[src/rtl/dial_combo_lock.sv]
// Multi-round dial combination lock: the player turns the dial to a random
// target and presses the confirm key, NUM_ROUNDS times in a row, each within
// a per-round time limit. Wrong presses and timeouts are fails; MAX_FAILS
// fails start a timed lockout.
module dial_combo_lock #(
  parameter int POS_BITS       = 3,
  parameter int ADC_BITS       = 12,
  parameter int NUM_ROUNDS     = 3,
  parameter int TIME_LIMIT_SEC = 3,
  parameter int CLK_FREQ       = 50_000_000,
  parameter int MAX_FAILS      = 3,
  parameter int LOCKOUT_SEC    = 5,
  parameter int ANGLE_STEP     = 25
) (
  input  logic                         clk,
  input  logic                         rst,
  input  logic                         enable,
  input  logic [ADC_BITS-1:0]          adc_dial_val,
  input  logic                         btn_click,
  output logic [4*(2**POS_BITS)-1:0]   target_seg_data,
  output logic [(2**POS_BITS)-1:0]     cursor_led,
  output logic [7:0]                   servo_angle,
  output logic [3:0]                   round_idx,
  output logic [3:0]                   sec_left,
  output logic [3:0]                   fail_cnt,
  output logic                         clear,
  output logic                         fail,
  output logic                         locked
);

  localparam int NUM_POS = 2**POS_BITS;
  localparam int PW      = (CLK_FREQ > 1) ? $clog2(CLK_FREQ) : 1;
  localparam logic [PW-1:0] PRESC_MAX = PW'(CLK_FREQ - 1);

  typedef enum logic [2:0] {S_IDLE, S_ARM, S_PLAY, S_LOCKOUT, S_DONE} state_t;

  state_t              state_q, state_d;
  logic [15:0]         lfsr_q, lfsr_d;
  logic                btn_q, btn_d;
  logic [POS_BITS-1:0] target_pos_q, target_pos_d;
  logic [POS_BITS-1:0] prev_target_q, prev_target_d;
  logic [3:0]          round_q, round_d;
  logic [3:0]          fail_cnt_q, fail_cnt_d;
  logic [3:0]          sec_left_q, sec_left_d;
  logic [PW-1:0]       presc_q, presc_d;
  logic                clear_q, clear_d;
  logic                fail_q, fail_d;

  logic [POS_BITS-1:0] cur_pos;
  logic [POS_BITS-1:0] arm_pick;
  logic [15:0]         angle_full;
  logic                press, presc_wrap, time_up, fail_evt;

  assign cur_pos    = adc_dial_val[ADC_BITS-1 -: POS_BITS];
  assign press      = btn_click & ~btn_q;
  assign presc_wrap = (presc_q == PRESC_MAX);
  assign time_up    = presc_wrap && (sec_left_q == 4'd1);
  assign angle_full = 16'(cur_pos) * 16'(ANGLE_STEP);

  assign servo_angle = angle_full[7:0];
  assign round_idx   = round_q;
  assign sec_left    = sec_left_q;
  assign fail_cnt    = fail_cnt_q;
  assign clear       = clear_q;
  assign fail        = fail_q;
  assign locked      = (state_q == S_LOCKOUT);

  // State register; everything resets synchronously.
  always_ff @(posedge clk) begin
    if (rst) begin
      state_q       <= S_IDLE;
      lfsr_q        <= 16'hACE1;
      btn_q         <= 1'b0;
      target_pos_q  <= '0;
      prev_target_q <= '0;
      round_q       <= '0;
      fail_cnt_q    <= '0;
      sec_left_q    <= '0;
      presc_q       <= '0;
      clear_q       <= 1'b0;
      fail_q        <= 1'b0;
    end else begin
      state_q       <= state_d;
      lfsr_q        <= lfsr_d;
      btn_q         <= btn_d;
      target_pos_q  <= target_pos_d;
      prev_target_q <= prev_target_d;
      round_q       <= round_d;
      fail_cnt_q    <= fail_cnt_d;
      sec_left_q    <= sec_left_d;
      presc_q       <= presc_d;
      clear_q       <= clear_d;
      fail_q        <= fail_d;
    end
  end

  // Next-state logic: round/lockout sequencing, seconds timer, fail handling.
  always_comb begin
    state_d       = state_q;
    lfsr_d        = {lfsr_q[14:0], lfsr_q[15] ^ lfsr_q[13] ^ lfsr_q[12] ^ lfsr_q[10]};
    btn_d         = btn_click;
    target_pos_d  = target_pos_q;
    prev_target_d = prev_target_q;
    round_d       = round_q;
    fail_cnt_d    = fail_cnt_q;
    sec_left_d    = sec_left_q;
    presc_d       = presc_q;
    clear_d       = 1'b0;
    fail_d        = 1'b0;
    fail_evt      = 1'b0;
    // Never repeat the previous target, so every round needs a real turn.
    arm_pick      = lfsr_q[POS_BITS-1:0];
    if (arm_pick == prev_target_q) arm_pick = arm_pick + 1'b1;

    if (!enable) begin
      state_d    = S_IDLE;
      round_d    = '0;
      fail_cnt_d = '0;
      sec_left_d = '0;
      presc_d    = '0;
    end else begin
      case (state_q)
        S_IDLE: state_d = S_ARM;
        S_ARM: begin
          target_pos_d  = arm_pick;
          prev_target_d = arm_pick;
          sec_left_d    = 4'(TIME_LIMIT_SEC);
          presc_d       = '0;
          state_d       = S_PLAY;
        end
        S_PLAY: begin
          // Timeout beats a press landing in the same cycle.
          if (time_up) begin
            fail_evt = 1'b1;
          end else if (press && (cur_pos == target_pos_q)) begin
            round_d = round_q + 4'd1;
            if (round_d == 4'(NUM_ROUNDS)) begin
              clear_d = 1'b1;
              state_d = S_DONE;
            end else begin
              state_d = S_ARM;
            end
          end else if (press) begin
            fail_evt = 1'b1;
          end else begin
            presc_d = presc_wrap ? '0 : presc_q + 1'b1;
            if (presc_wrap) sec_left_d = sec_left_q - 4'd1;
          end
        end
        S_LOCKOUT: begin
          if (time_up) begin
            fail_cnt_d = '0;
            state_d    = S_ARM;
          end else begin
            presc_d = presc_wrap ? '0 : presc_q + 1'b1;
            if (presc_wrap) sec_left_d = sec_left_q - 4'd1;
          end
        end
        default: ;
      endcase

      if (fail_evt) begin
        fail_d     = 1'b1;
        round_d    = '0;
        fail_cnt_d = fail_cnt_q + 4'd1;
        if (fail_cnt_d == 4'(MAX_FAILS)) begin
          state_d    = S_LOCKOUT;
          sec_left_d = 4'(LOCKOUT_SEC);
          presc_d    = '0;
        end else begin
          state_d = S_ARM;
        end
      end
    end
  end

  // Digit display: target marked as 0 among B's while playing, E in lockout.
  always_comb begin
    target_seg_data = '0;
    for (int k = 0; k < NUM_POS; k++) begin
      case (state_q)
        S_ARM, S_PLAY: target_seg_data[4*k +: 4] =
                         (k == int'(target_pos_q)) ? 4'h0 : 4'hB;
        S_LOCKOUT:     target_seg_data[4*k +: 4] = 4'hE;
        default:       target_seg_data[4*k +: 4] = 4'h0;
      endcase
    end
  end

  // One-hot cursor follows the dial directly.
  always_comb begin
    cursor_led          = '0;
    cursor_led[cur_pos] = 1'b1;
  end

endmodule

[config.mk]
export PLATFORM = ihp-sg13g2
export DESIGN_NAME = dial_combo_lock
export DESIGN_NICKNAME = d
export VERILOG_FILES = /design/src/rtl/dial_combo_lock.sv
export SDC_FILE = /design/constraint.sdc
export NUM_CORES = 1
export LEC_CHECK = 0
export ABC_AREA = 0
export BUFFER_PORTS_ARGS = -buffer_cell sg13g2_buf_2
export CORE_MARGIN = 20
export CORE_UTILIZATION = 50
export DETAILED_ROUTE_END_ITERATION = 10
export PLACE_DENSITY = 0.74
export SLEW_MARGIN = 10
export SYNTH_ARGS = -nofsm -noshare
export SYNTH_HDL_FRONTEND = slang
export SYNTH_SLANG_ARGS = --single-unit
export TNS_END_PERCENT = 30
[constraint.sdc]
create_clock -name clk -period 1.5 [get_ports clk]
set_input_delay 0.15 -clock clk [delete_from_list [all_inputs] [get_ports clk]]
set_output_delay 0.15 -clock clk [all_outputs]
set_load 0.1 [all_outputs]
==> results.md <==
- Final Max Slew Viols: 0
- CP max stage cell: and4_2
- Buffers on Ports: a little under 70
- Number of global-route vias before repair: ~3800
- Cells after DPL: roughly 650
- Clock Sinks: 63
- R2R depth: 8
- Crit path max-delay family: simple AND/OR/NAND/NOR gates
- Status: finished, violations left
- CTS tree: built
- Fmax achieved: 686 MHz
- Simple-gate share of the synthesized area: 0.296
- Library cell with the largest summed area after synthesis: dfrbpq_1
- Max-fanout violation count: 1
- Worst r2r src: presc_q[3]
- Reg-to-reg critical path endpoint: sec_left[2]
- Most frequent cells after synthesis: dfrbpq_1, a21oi_1, nor2_1
- Via/cell ratio: a little under 6
- Clock Latency Late Sink: approximately 330 ps
- Post-route minimum period: ~1500 ps
- Hold Crit Start: enable
- Final setup viols: 0
- Placer Congestion: about 0.57
- Ports: 79
- TritonCTS Buffers: 17
- Tcrit/Tclk final: 0.972
- Critical Path RT: 1700 ps
- Worst-Margin Slew: 441 ps
- Initial antenna violation count: 0
- Power per cell area: about 450 nW/um^2
- Pleak: 366 nW
- Clock Skews: 5.45 ps
- Netlist cell types: 33
- Cell Area, Synth: about 7400 um^2
- Largest family of logic cells by synthesized area: simple AND/OR/NAND/NOR gates
- Cells along the critical path: and4_2 > buf_1 > and3_1 > nand4_1 > buf_2 > or4_1 > mux2_1 > a21oi_1
- First-pass GRT wire length: 24.7 mm
- Post-detail-place hpwl: around 12 mm
- Overall power: 4.20 mW
- Top-count cell post-synth: dfrbpq_1
- Failing checks: max-fanout violations
- GRT overflow: 0
- DP Area: approximately 8400 um^2
- Top cell type's share of synthesized area: 0.416
- Clock slew at reported path FFs: about 30 ps
- Fin cells: 678
- Overall Global Routing Usage: 0.0833
- Chip width: roughly 160 um
- WL/cell: between 20 and 25 um
- 1st-iter DRT viols: between 200 and 250
- CP peak stage delay: 240 ps
- ANT cells: 0
- Antenna viol nets, final: 0
- CP startpoint kind: flip-flop
- Max-cap viol count: 0
- Syn Inst Count: 508
- HP Class: in -> reg
- WP buf/inv: 2
- Fin nets: just under 700
- Total negative slack: 0 ps
- Initial core utilization: 0.521
- CTS Root Cell: buf_4
- Seq/Total Area, Yosys: 0.416
- H-tree levels: 4
- Routed WL: about 16 mm
- Synthesized area per cell: ~15 um^2
- Setup crit end kind: flip-flop
- Final Hold Viols: 0
- Die Area: 26200 um^2
- Worst-path fanout max: 6
- Chip height: 162 um
- Hold Path Depth: 3
- Max IR drop VDD: between 5000 and 6000 uV
- Via count: between 3000 and 4000
- Unrepaired setup endpoints after global routing: yes
- Area grow syn2layout: 24.9%
- CP Data Arrival Time: between 1500 and 2000 ps
- Share of layout cells above drive strength 1: 0.223
- Clock Tree Buf Depth: 2
- Slew headroom: 0.824
- First-pass DRT Iterations: 4
- Design area: around 9000 um^2
- Core box area: around 14000 um^2
- FF-to-FF setup slack: between 40 and 50 ps
- # rows: 31
- Synth area leaders: dfrbpq_1, a21oi_1, nor2_1
- Hold Path End: sec_left[0]
- Compound-Gate Fraction of Synth Area: 0.136
- Yosys warns: 1
- #FFs+latches synth: 63
- # DRC: 0
- Critical path class: reg -> reg
- Mux share of post-synthesis cell area: 0.00245
- Largest net degree at the start of global routing: 17
- Tapcell Cnt: 0
- Xor/xnor share of the synthesized area: 0.0352
- Main synth FF type: dfrbpq_1
what timing repair did:
item,4_1_cts,5_1_grt
gates cloned,0,0
setup buffers,0,11
pin swaps,0,16
gates resized for setup,43,31
hold endpoints to repair,1,0
endpoints found under the setup margin,30,65
hold buffers,1,0
layout make-up:
type / count / area (um^2)
clock inverters: 1 / 5.44
multi-input cells: 356 / 3580
clock buffers: 17 / 392
inverters: 24 / 138
flip-flops and latches: 63 / 3110
tie cells: 63 / 457
repair buffers: 154 / 1580
fillers: 737 / 4970
worst min-delay path, cell delays in order:
cell and delay, ps:
buf_2 70, nand2b_1 120, a21oi_1 60
per-layer routing:
layer,up-vias,wire length [um],global-route usage
Metal5,-,0,0
Metal4,0,659,0
Metal3,135,6560,0.122
Metal2,1777,8740,0.224
Metal1,2072,-,-
logic make-up (layout without fill, tap and decap cells):
kind of cell / Yosys count / after routing
AO/OA/AOI/OAI: 106 / 106
AND/OR/NAND/NOR: 231 / 231
flip-flops: 63 / 63
XOR/XNOR: 18 / 18
multiplexers: 1 / 1
buffers and inverters: 88 / 196
other: 1 / 63
power breakdown:
| part | switching, mW | internal [mW] |
|---|---|---|
| Combinational | 0.456 | 0.160 |
| Clock | 0.464 | 0.804 |
| Sequential | 0.0147 | 2.30 |
stage by stage:
step	utilization	worst slack (ps)	hold slack, ps
6_report	0.651	42.2	107
3_3_place_gp	0.591	99.5	252
2_1_floorplan	-	-277	240
4_1_cts	0.638	2.25	86.0
3_5_place_dp	0.591	52.2	254
5_1_grt	0.651	-32.1	107
sequential cells by signal, indices dropped and copies added (netlist names):
name           cells
presc_q           26
lfsr_q            16
fail_cnt           4
round_idx          4
sec_left           4
prev_target_q      3
state_q            3
btn_q              1
clear              1
fail               1
worst max-delay path by stage:
stage                start                   to  slack (ps)  cells after the start
5_1_grt         state_q[2]          presc_q[24]         -30                      6
4_1_cts         state_q[0]  target_seg_data[23]           2                      6
2_1_floorplan   state_q[0]  target_seg_data[15]        -280                      6
3_5_place_dp   presc_q[12]          presc_q[25]          50                      7
6_report        presc_q[3]          sec_left[2]          40                      8
3_3_place_gp    state_q[1]          presc_q[24]         100                      6
cells in the final DEF (no fill, tap or decap), drive strengths merged:
cell type	n
or2	19
dlygate4sd3	1
and2	12
nand3	12
nor2	44
a21o	3
nand2b	10
inv	25
nand3b	2
xnor2	14
or3	3
buf	170
nor3	29
o21ai	33
nand2	23
and4	8
xor2	4
a22oi	4
and3	8
dfrbpq	63
or4	4
nor2b	20
mux2	1
nand4	18
a21oi	60
a221oi	6
tiehi	63
nor4	19
Note: power is estimated with default switching activity, not from simulation.
